[config.mk]
export PLATFORM = asap7
export DESIGN_NAME = ilkn_msg_sched
export DESIGN_NICKNAME = d
export VERILOG_FILES = /design/src/rtl/ilkn_msg_sched.sv
export SDC_FILE = /design/constraint.sdc
export NUM_CORES = 1
export LEC_CHECK = 0
export ABC_AREA = 0
export BUFFER_PORTS_ARGS = -buffer_cell BUFx2_ASAP7_75t_R
export CAP_MARGIN = 20
export CORE_MARGIN = 1
export CORE_UTILIZATION = 55
export CORNER = TC
export DETAILED_ROUTE_END_ITERATION = 8
export PLACE_DENSITY = 0.8
export SLEW_MARGIN = 20
export SYNTH_ARGS = -nofsm -noshare
export SYNTH_HDL_FRONTEND = slang
export SYNTH_SLANG_ARGS = --single-unit
[constraint.sdc]
# times in ps, capacitances in fF
create_clock -name init_clk -period 1030 [get_ports init_clk]
set_clock_uncertainty 5 [all_clocks]
set_input_delay 103 -clock init_clk [delete_from_list [all_inputs] [get_ports init_clk]]
set_output_delay 103 -clock init_clk [all_outputs]
set_load 0.5 [all_outputs]
[src/rtl/ilkn_msg_sched.sv]
// Round-robin message scheduler feeding an Interlaken TX user interface.
// A granted request becomes a burst of 64-bit words tagged with timestamp, channel and word index.
module ilkn_msg_sched #(
  parameter int NUM_REQ = 9,
  parameter int LEN_W   = 8,
  parameter int TS_W    = 32
) (
  input  logic                     init_clk,
  input  logic                     clk_reset,
  input  logic [NUM_REQ-1:0]       req_valid,
  input  logic [NUM_REQ*LEN_W-1:0] req_len,
  output logic [NUM_REQ-1:0]       req_ack,
  output logic                     tx_valid,
  input  logic                     tx_ready,
  output logic                     tx_sop,
  output logic                     tx_eop,
  output logic [3:0]               tx_chan,
  output logic [63:0]              tx_data,
  output logic                     busy
);

  localparam int CH_W = (NUM_REQ > 1) ? $clog2(NUM_REQ) : 1;

  typedef enum logic [1:0] {IDLE, GRANT, SEND} state_t;

  state_t            state, state_d;
  logic [TS_W-1:0]   ts, ts_q, ts_d;
  logic [CH_W-1:0]   last_grant, last_d;
  logic [CH_W-1:0]   win_q, win_d;
  logic [CH_W-1:0]   winner;
  logic              found;
  int                cand;
  logic [LEN_W-1:0]  len_q, len_d, win_len;
  logic [LEN_W-1:0]  idx, idx_d, idx_nxt;
  logic [NUM_REQ-1:0] ack_d;
  logic              valid_d, sop_d, eop_d;
  logic [3:0]        chan_d;

  // Round-robin search: first requester at or after last_grant+1, wrapping at NUM_REQ.
  always_comb begin
    // NOTE: every variable gets a default before any branch, so no latch can be inferred.
    winner = '0;
    found  = 1'b0;
    cand   = 0;
    for (int k = 1; k <= NUM_REQ; k++) begin
      cand = int'(last_grant) + k;
      if (cand >= NUM_REQ) cand = cand - NUM_REQ;
      if (!found && req_valid[cand]) begin
        found  = 1'b1;
        winner = CH_W'(cand);
      end
    end
  end

  assign win_len = req_len[winner*LEN_W +: LEN_W];
  assign idx_nxt = idx + LEN_W'(1);

  always_comb begin
    state_d = state;
    ack_d   = '0;
    valid_d = tx_valid;
    sop_d   = tx_sop;
    eop_d   = tx_eop;
    chan_d  = tx_chan;
    idx_d   = idx;
    len_d   = len_q;
    ts_d    = ts_q;
    last_d  = last_grant;
    win_d   = win_q;
    case (state)
      IDLE: begin
        if (found) begin
          state_d        = GRANT;
          ack_d[winner]  = 1'b1;
          last_d         = winner;
          win_d          = winner;
          len_d          = (win_len == '0) ? LEN_W'(1) : win_len;
        end
      end
      GRANT: begin
        state_d = SEND;
        ts_d    = ts;
        valid_d = 1'b1;
        sop_d   = 1'b1;
        eop_d   = (len_q == LEN_W'(1));
        chan_d  = 4'(win_q);
        idx_d   = '0;
      end
      SEND: begin
        // Outputs only move on an accepted word, so a stalled word stays put.
        if (tx_ready) begin
          if (tx_eop) begin
            state_d = IDLE;
            valid_d = 1'b0;
            sop_d   = 1'b0;
            eop_d   = 1'b0;
            chan_d  = '0;
          end else begin
            idx_d = idx_nxt;
            sop_d = 1'b0;
            eop_d = (idx_nxt == len_q - LEN_W'(1));
          end
        end
      end
      default: state_d = IDLE;
    endcase
  end

  always_ff @(posedge init_clk) begin
    // NOTE: sequential state uses non-blocking assignments so every register samples pre-edge values.
    if (clk_reset) begin
      state      <= IDLE;
      ts         <= '0;
      ts_q       <= '0;
      last_grant <= CH_W'(NUM_REQ - 1);
      win_q      <= '0;
      len_q      <= '0;
      idx        <= '0;
      req_ack    <= '0;
      tx_valid   <= 1'b0;
      tx_sop     <= 1'b0;
      tx_eop     <= 1'b0;
      tx_chan    <= '0;
      busy       <= 1'b0;
    end else begin
      state      <= state_d;
      ts         <= ts + TS_W'(1);
      ts_q       <= ts_d;
      last_grant <= last_d;
      win_q      <= win_d;
      len_q      <= len_d;
      idx        <= idx_d;
      req_ack    <= ack_d;
      tx_valid   <= valid_d;
      tx_sop     <= sop_d;
      tx_eop     <= eop_d;
      tx_chan    <= chan_d;
      busy       <= (state_d != IDLE);
    end
  end

  assign tx_data = tx_valid ? {32'(ts_q), 4'h0, tx_chan, 16'h0000, 8'(idx)} : 64'h0;

endmodule

==> qor.txt, run 1 <==
Top-Level Pins - 165
share of cells above drive strength 1 - 0.354
critical path endpoint category - flip-flop
Setup-failing EPs final - 0
input/output buffers - 144
RePlAce Congestion - 0.594
non-filler instance count after layout - 1218
Placement Rows - 53
CP max stage cell - INVx1
Die W - 16.5 µm
Routed WL - 2530 µm
Critical Path AT - 912 ps
Syn Std Cell Area - 116 µm²
dpl cells - 1198
clk slew on worst S/H paths - 33 ps
DRC - 0
Area Overhead vs Synth - 10.4%
cells after synthesis - 1016
Synth area leaders - DFFHQNx1 (26%), NAND2x1 (8.3%), OA211x2 (6.3%)
Syn Area/Cell - 0.114 µm²
Buf/Inv on CP - 1
biggest area consumer among synthesized cells - DFFHQNx1
Clock Sinks - 104
Post-synth ARST share - 0
WL M3 - 1230 µm
routed vias/inst - 7.69
DPL Wire Length - 1850 µm
nets@finish - 1191
Placed Area - 124 µm²
hold_buf cts - 0
total CTS buffers - 9
Post-synth top flop - DFFHQNx1
total congestion overflow - 0
post-synthesis compound-gate area fraction - 0.268
largest net degree at the start of global routing - 81
number of fill cells - 1169
yosys warns - 1
DRT Pass-1 Iters - 4
Die Area - 273 µm²
FF-to-FF path depth - 14
design area - 128 µm²
Setup TNS - 0 ps
PostCTS Resize Cnt - 0
CP startpoint - last_grant[0]
hold-critical path depth - 1
CP Max Fanout - 28
CTS H-Tree Depth - 3
Slew headroom - 0.311
max-slew violations - 0
CP Cell Sequence - INVx1 -> OR2x2 -> AND2x2 -> OA222x2 -> AOI221x1 -> OR5x1 -> OR4x1 -> OR3x1 -> AND3x1 -> AND2x2 -> OR3x1 -> OA211x2 -> OR3x1 -> AO32x1
Hold Startpoint - len_q[5]
Stages on worst setup path - 14
WL M4 - 234 µm
Seq cells post-synth - 104
Antenna Nets Post-Route - 0
Multi-input gate area - 74.6 µm²
worst skew pair latency - 70 ps
combinational family with the most area after synthesis - simple AND/OR/NAND/NOR gates
CTS max path bufs - 2
Simple-Gate Fraction of Synth Area - 0.342
most frequent cells after synthesis - NAND2x1 (110), DFFHQNx1 (104), INVx1 (96)
ant diodes - 0
WS Path Type - flip-flop to flip-flop
Register Area - 30.4 µm²
post-synth top area share - 0.261
core box area - 207 µm²
CTS tree - done
adder-cell share of the synthesized area - 0
first-pass GRT wire length - 3950 µm
Power Density - 6700 nW/µm²
fmax - 1.17 GHz
Avg WL per Cell - 2.08 µm
Root Driver - BUFx4
outcome - completed
Synth cell types - 38
Tmin final - 851 ps
vias in the first global route - 8430
count leader, synth - NAND2x1
hold violation count in the final report - 0
GRT Overall Usage - 0.110
Worst Max-Slew Pin Slew - 220 ps
register area share after synthesis - 0.261
Hold Path Class - flip-flop to flip-flop
worst flop-to-flop path startpoint - last_grant[0]
RSZ-0062 raised after global routing - no
Worst setup SP type - flip-flop
die height - 16.5 µm
Tcrit/Tclk final - 0.827
initial cell density of the core - 0.560
Critical Path RT - 1090 ps
via count - 9367
Tot Pwr - 0.000858 W
worst vdd ir - 2.74 mV
Max Cap Viol - 0
static leakage - 109 nW
M2 Wirelength - 901 µm
cell family with most CP delay - simple AND/OR/NAND/NOR gates
xor and xnor area share after synthesis - 0.0333
initial drt markers - 306
Most common cell on crit path - OR3x1
CP max stage delay - 119 ps
Post-CTS Setup Inserts - 0
[sequential cells by signal, summed over array words and instances (netlist names)]
signal      count
ts             32
win_q           1
tx_eop          1
tx_valid        1
tx_sop          1
state           2
req_ack         9
last_grant      4
tx_chan         4
ts_q           32
busy            1
idx             8
len_q           8
[power by group]
part / internal [W] / switching [W] / leakage (nW)
clock: 0.0000307 / 0.0000455 / 2.72
combinational: 0.000294 / 0.000319 / 83.1
sequential: 0.000150 / 0.0000186 / 23.2
total: 0.000475 / 0.000383 / 109
[worst register-to-register path, stage delays in order (launching register included)]
cell and delay [ps]:
DFFHQNx2 103, INVx1 125, OR2x2 60, AND2x2 25
OA222x2 36, AOI221x1 27, OR5x1 81, OR4x1 70
OR3x1 74, AND3x1 78, AND2x2 44, OR3x1 28
OA211x2 35, OR3x1 29, AO32x1 30
[path summary, 6_finish.rpt]
path / to / slack, ps
worst max-delay path: len_q[0] / 179
worst min-delay path: len_q[5] / 59
worst max register to register: len_q[0] / 179
worst min register to register: len_q[5] / 59
[per-stage QoR]
step	setup slack, ps	util	hold WS (ps)
after CTS	196	0.613	60.3
after floorplan	360	-	56.9
after global routing	160	0.618	61.8
after detailed placement	198	0.600	60.8
final	179	0.618	59.4
after global placement	206	0.600	60.6
[cell families (layout without fill, tap and decap cells)]
group	count (synthesis)	count (layout)
and+or+nand+nor	438	438
AOI/OAI and AO/OA	259	259
buffers and inverters	190	267
DFF	104	104
xor gates and xnor gates	24	24
other	1	20
[layout by cell type (no fill, tap or decap), types with 9 or more instances in the layout]
cell and count:
AND2x2 64, OA21x2 30, XNOR2x2 16, AOI21x1 13
DFFHQNx1 102, OR4x1 13, BUFx4 9, AO21x1 69
TIELOx1 20, OR2x2 23, OA211x2 63, OR3x1 53
AND4x1 23, OAI21x1 19, BUFx2 145, AOI221x1 9
NOR2x1 63, NAND2x1 110, AND3x1 69, AO221x1 12
INVx1 95
[area by class of cell]
type                       count  area share
tie                           20     0.00683
inverter                      96      0.0329
sequential                   104       0.237
clock inverter                 5     0.00968
multi-input combinational    721       0.583
tap                          106      0.0241
clock buffer                  11      0.0112
timing repair buffer         155      0.0956
[layer usage]
metal,GRT usage,part of all wire,vias up
M7,0,0,-
M6,0,0,0
M5,0.0466,0.063,0
M4,0.0217,0.093,146
M3,0.220,0.49,618
M2,0.248,0.36,4912
M1,-,-,3691
Note: power is estimated with default switching activity, not from simulation.
==> run 2: changes to the inputs <==
Clock period 1030 ps to 893 ps, I/O delays scaled along.
==> qor.txt, run 2 (same netlist as run 1, synthesis figures left out) <==
cell family with most CP delay - simple AND/OR/NAND/NOR gates
total CTS buffers - 9
CTS max path bufs - 2
Slew headroom - 0.389
Avg WL per Cell - 2.09 µm
total congestion overflow - 0
Worst setup SP type - flip-flop
Critical Path AT - 861 ps
vias in the first global route - 8664
WS Path Type - flip-flop to flip-flop
Root Driver - BUFx4
Die Area - 273 µm²
most common cell after layout, fill and taps aside - BUFx2
hold_buf cts - 0
Top-Level Pins - 165
Die W - 16.5 µm
input/output buffers - 144
Hold Path Class - input pin to flip-flop
CP Cell Sequence - INVx1 -> AO21x1 -> AO33x2 -> AO21x1 -> OA211x2 -> OR5x1 -> OR4x1 -> OR3x1 -> AND3x1 -> AND2x2 -> OR3x1 -> OA211x2 -> OR3x1 -> AO32x1
routed vias/inst - 7.68
RSZ-0062 raised after global routing - no
FF-to-FF path depth - 14
Area Overhead vs Synth - 11.1%
Most common cell on crit path - OR3x1
Critical Path RT - 954 ps
worst flop-to-flop path startpoint - last_grant[3]
worst slack at placement - 110 ps
Placement Rows - 53
RePlAce Congestion - 0.622
Tmin final - 800 ps
Antenna Nets Post-Route - 0
Worst Max-Slew Pin Slew - 196 ps
CTS tree - done
Tot Pwr - 0.00101 W
largest net degree at the start of global routing - 81
Power Density - 7820 nW/µm²
hold-critical path depth - 2
CTS H-Tree Depth - 3
DRC - 0
final worst slack - 92.6 ps
Max Cap Viol - 0
max-slew violations - 0
Tcrit/Tclk final - 0.896
Clock Sinks - 104
Hold Startpoint - clk_reset
GRT Overall Usage - 0.112
PostCTS Resize Cnt - 0
static leakage - 110 nW
critical path endpoint category - flip-flop
CP max stage delay - 97 ps
Setup TNS - 0 ps
DPL Wire Length - 1870 µm
core box area - 207 µm²
CP max stage cell - DFFHQNx1
hold violation count in the final report - 0
ant diodes - 0
Buf/Inv on CP - 1
share of cells above drive strength 1 - 0.357
worst skew pair latency - 69 ps
DRT Pass-1 Iters - 4
clk slew on worst S/H paths - 33 ps
CP startpoint - last_grant[3]
via count - 9385
outcome - completed
die height - 16.5 µm
CP Max Fanout - 21
initial drt markers - 296
worst vdd ir - 3.27 mV
fmax - 1.25 GHz
Stages on worst setup path - 14
initial cell density of the core - 0.560
Routed WL - 2550 µm
first-pass GRT wire length - 4030 µm
Setup-failing EPs final - 0
largest registers - ts x32, ts_q x32, req_ack x9
most frequent cells in the layout - BUFx2 (144), NAND2x1 (110), DFFHQNx1 (102), INVx1 (95)
nets@finish - 1195
Post-CTS Setup Inserts - 0
-- run 2: area by class of cell --
| class | count | area [µm²] |
|---|---|---|
| Fill cell | 1176 | 78.1 |
| Multi-Input combinational cell | 721 | 74.6 |
| Sequential cell | 104 | 30.4 |
| Timing Repair Buffer | 159 | 12.7 |
| Inverter | 96 | 4.21 |
| Tap cell | 106 | 3.09 |
| Clock buffer | 12 | 2.00 |
| Clock inverter | 4 | 1.12 |
| Tie cell | 20 | 0.875 |
-- run 2: worst paths after layout --
kind | endpoint | slack, ps
max reg2reg | len_q[0] | 93
min reg2reg | len_q[5] | 59
min | idx[6] | 58
max | len_q[0] | 93
-- run 2: worst register-to-register path, stage by stage, from the launching register on --
cell and delay [ps]:
DFFHQNx1 97, INVx1 76, AO21x1 44, AO33x2 43, AO21x1 26, OA211x2 39
OR5x1 79, OR4x1 69, OR3x1 74, AND3x1 78, AND2x2 47, OR3x1 28
OA211x2 36, OR3x1 27, AO32x1 30
-- run 2: routing by layer --
metal | share of wire | GRT usage | vias to the layer above | wire length (µm)
M6 | 0 | 0 | 0 | 0
M4 | 0.10 | 0.0243 | 151 | 266
M2 | 0.36 | 0.253 | 4901 | 907
M1 | - | - | 3698 | -
M7 | 0 | 0 | - | 0
M3 | 0.48 | 0.224 | 635 | 1230
M5 | 0.058 | 0.0425 | 0 | 147
-- run 2: metrics by stage --
| step | hold WS, ps | util | area, µm² | instances |
|---|---|---|---|---|
| finish | 57.9 | 0.623 | 129 | 1222 |
| global route | 56.3 | 0.623 | 129 | 1222 |
| CTS | 56.8 | 0.617 | 128 | 1218 |
| detailed placement | 59.3 | 0.602 | 125 | 1202 |
| global placement | 59.5 | 0.602 | 125 | 1202 |
| floorplan | 56.9 | - | 117 | 1035 |
-- run 2: where the power goes --
part	switching [W]	total [W]	leakage, nW	internal, W
Clock	0.0000520	0.000101	3.52	0.0000492
Sequential	0.0000224	0.000196	23.2	0.000173
Combinational	0.000372	0.000712	83.7	0.000340
Total	0.000446	0.00101	110	0.000563
==> run 3: changes to the inputs <==
Settings changed: BUFFER_PORTS_ARGS -buffer_cell BUFx2_ASAP7_75t_R to -buffer_cell BUFx4_ASAP7_75t_R.
Clock period 893 ps to 1030 ps, I/O delays scaled along.
==> qor.txt, run 3 (same netlist as run 1, synthesis figures left out) <==
Setup-failing EPs final - 0
outcome - completed
Hold Path Class - flip-flop to flip-flop
M2 usage - 0.254
Routed WL - 2580 µm
M4 usage - 0.0254
first-pass GRT wire length - 4050 µm
initial cell density of the core - 0.560
hold violation count in the final report - 0
RePlAce Congestion - 0.601
total CTS buffers - 9
WHS - 60.1 ps
Avg WL per Cell - 2.11 µm
Die Area - 273 µm²
largest registers - ts x32, ts_q x32, req_ack x9
initial drt markers - 282
CTS max path bufs - 2
design area - 132 µm²
Critical Path AT - 926 ps
share of cells above drive strength 1 - 0.355
fmax - 1.16 GHz
Tmin final - 861 ps
worst vdd ir - 2.70 mV
FF-to-FF path depth - 15
Worst setup SP type - flip-flop
core box area - 207 µm²
max-slew violations - 0
CTS H-Tree Depth - 3
WL M4 - 263 µm
hold-critical path depth - 1
Setup TNS - 0 ps
Worst Max-Slew Pin Slew - 230 ps
Tot Pwr - 0.000870 W
CP Max Fanout - 29
worst skew pair latency - 68 ps
static leakage - 119 nW
CTS tree - done
routed vias/inst - 7.73
Placement Rows - 53
Power Density - 6590 nW/µm²
Top-Level Pins - 165
Max Cap Viol - 0
Antenna Nets Post-Route - 0
via count - 9419
nets@finish - 1192
Slew headroom - 0.281
M2 Wirelength - 910 µm
critical path endpoint category - flip-flop
WL M3 - 1250 µm
Placed Area - 129 µm²
RSZ-0062 raised after global routing - no
DRT Pass-1 Iters - 4
Tcrit/Tclk final - 0.836
WS Path Type - flip-flop to flip-flop
PostCTS Resize Cnt - 0
Post-CTS Setup Inserts - 0
most frequent cells in the layout - BUFx4 (153), NAND2x1 (110), DFFHQNx1 (102), INVx1 (95)
Root Driver - BUFx4
input/output buffers - 144
ant diodes - 0
clk slew on worst S/H paths - 32 ps
DRC - 0
GRT Overall Usage - 0.113
die height - 16.5 µm
Die W - 16.5 µm
largest net degree at the start of global routing - 81
vias in the first global route - 8644
Area Overhead vs Synth - 13.8%
total congestion overflow - 0
M3 Use GR - 0.228
Critical Path RT - 1094 ps
GR peak layer - M2
Clock Sinks - 104
most common cell after layout, fill and taps aside - BUFx4
hold_buf cts - 0
DPL Wire Length - 1910 µm
## run 3: area by class of cell
class | count | area, µm²
sequential | 104 | 30.4
clock buffer | 12 | 1.68
fill | 1123 | 75.0
timing repair buffer | 156 | 16.5
inverter | 96 | 4.21
tie | 20 | 0.875
clock inverter | 4 | 0.685
tap | 106 | 3.09
multi-input combinational | 721 | 74.6
## run 3: per-layer routing
layer,part of all wire,vias to the layer above
M7,0,-
M3,0.49,686
M1,-,3693
M5,0.057,0
M6,0,0
M2,0.35,4884
M4,0.10,156
## run 3: per-stage QoR
stage	util	setup slack, ps	instances
detailed placement	0.621	191	1199
floorplan	-	360	1035
CTS	0.632	189	1215
finish	0.638	169	1219
global placement	0.621	207	1199
global route	0.638	146	1219
## run 3: final timing paths
check	startpoint	to	slack, ps
setup / recovery	last_grant[0]	len_q[0]	169
hold / removal	len_q[5]	len_q[5]	60
setup reg to reg	last_grant[0]	len_q[0]	169
hold reg to reg	len_q[5]	len_q[5]	60
## run 3: where the power goes
group          leakage (nW)  total (W)  switching [W]  internal, W
logic                  93.0   0.000624       0.000322     0.000302
clock network          2.85  0.0000770      0.0000428    0.0000342
registers              23.2   0.000169      0.0000190     0.000150
total                   119   0.000870       0.000384     0.000486
## run 3: worst max-delay path, stage by stage, from the launching register on
cell and delay [ps]:
DFFHQNx2 101, INVx1 63, BUFx3 50, AND4x1 37
AO221x1 27, AO21x1 35, NAND3x1 17, OR5x1 77
NOR2x1 34, AOI221x1 83, NAND3x1 151, AO211x2 57
OA211x2 28, AOI211x1 15, AND5x1 40, AO32x1 28
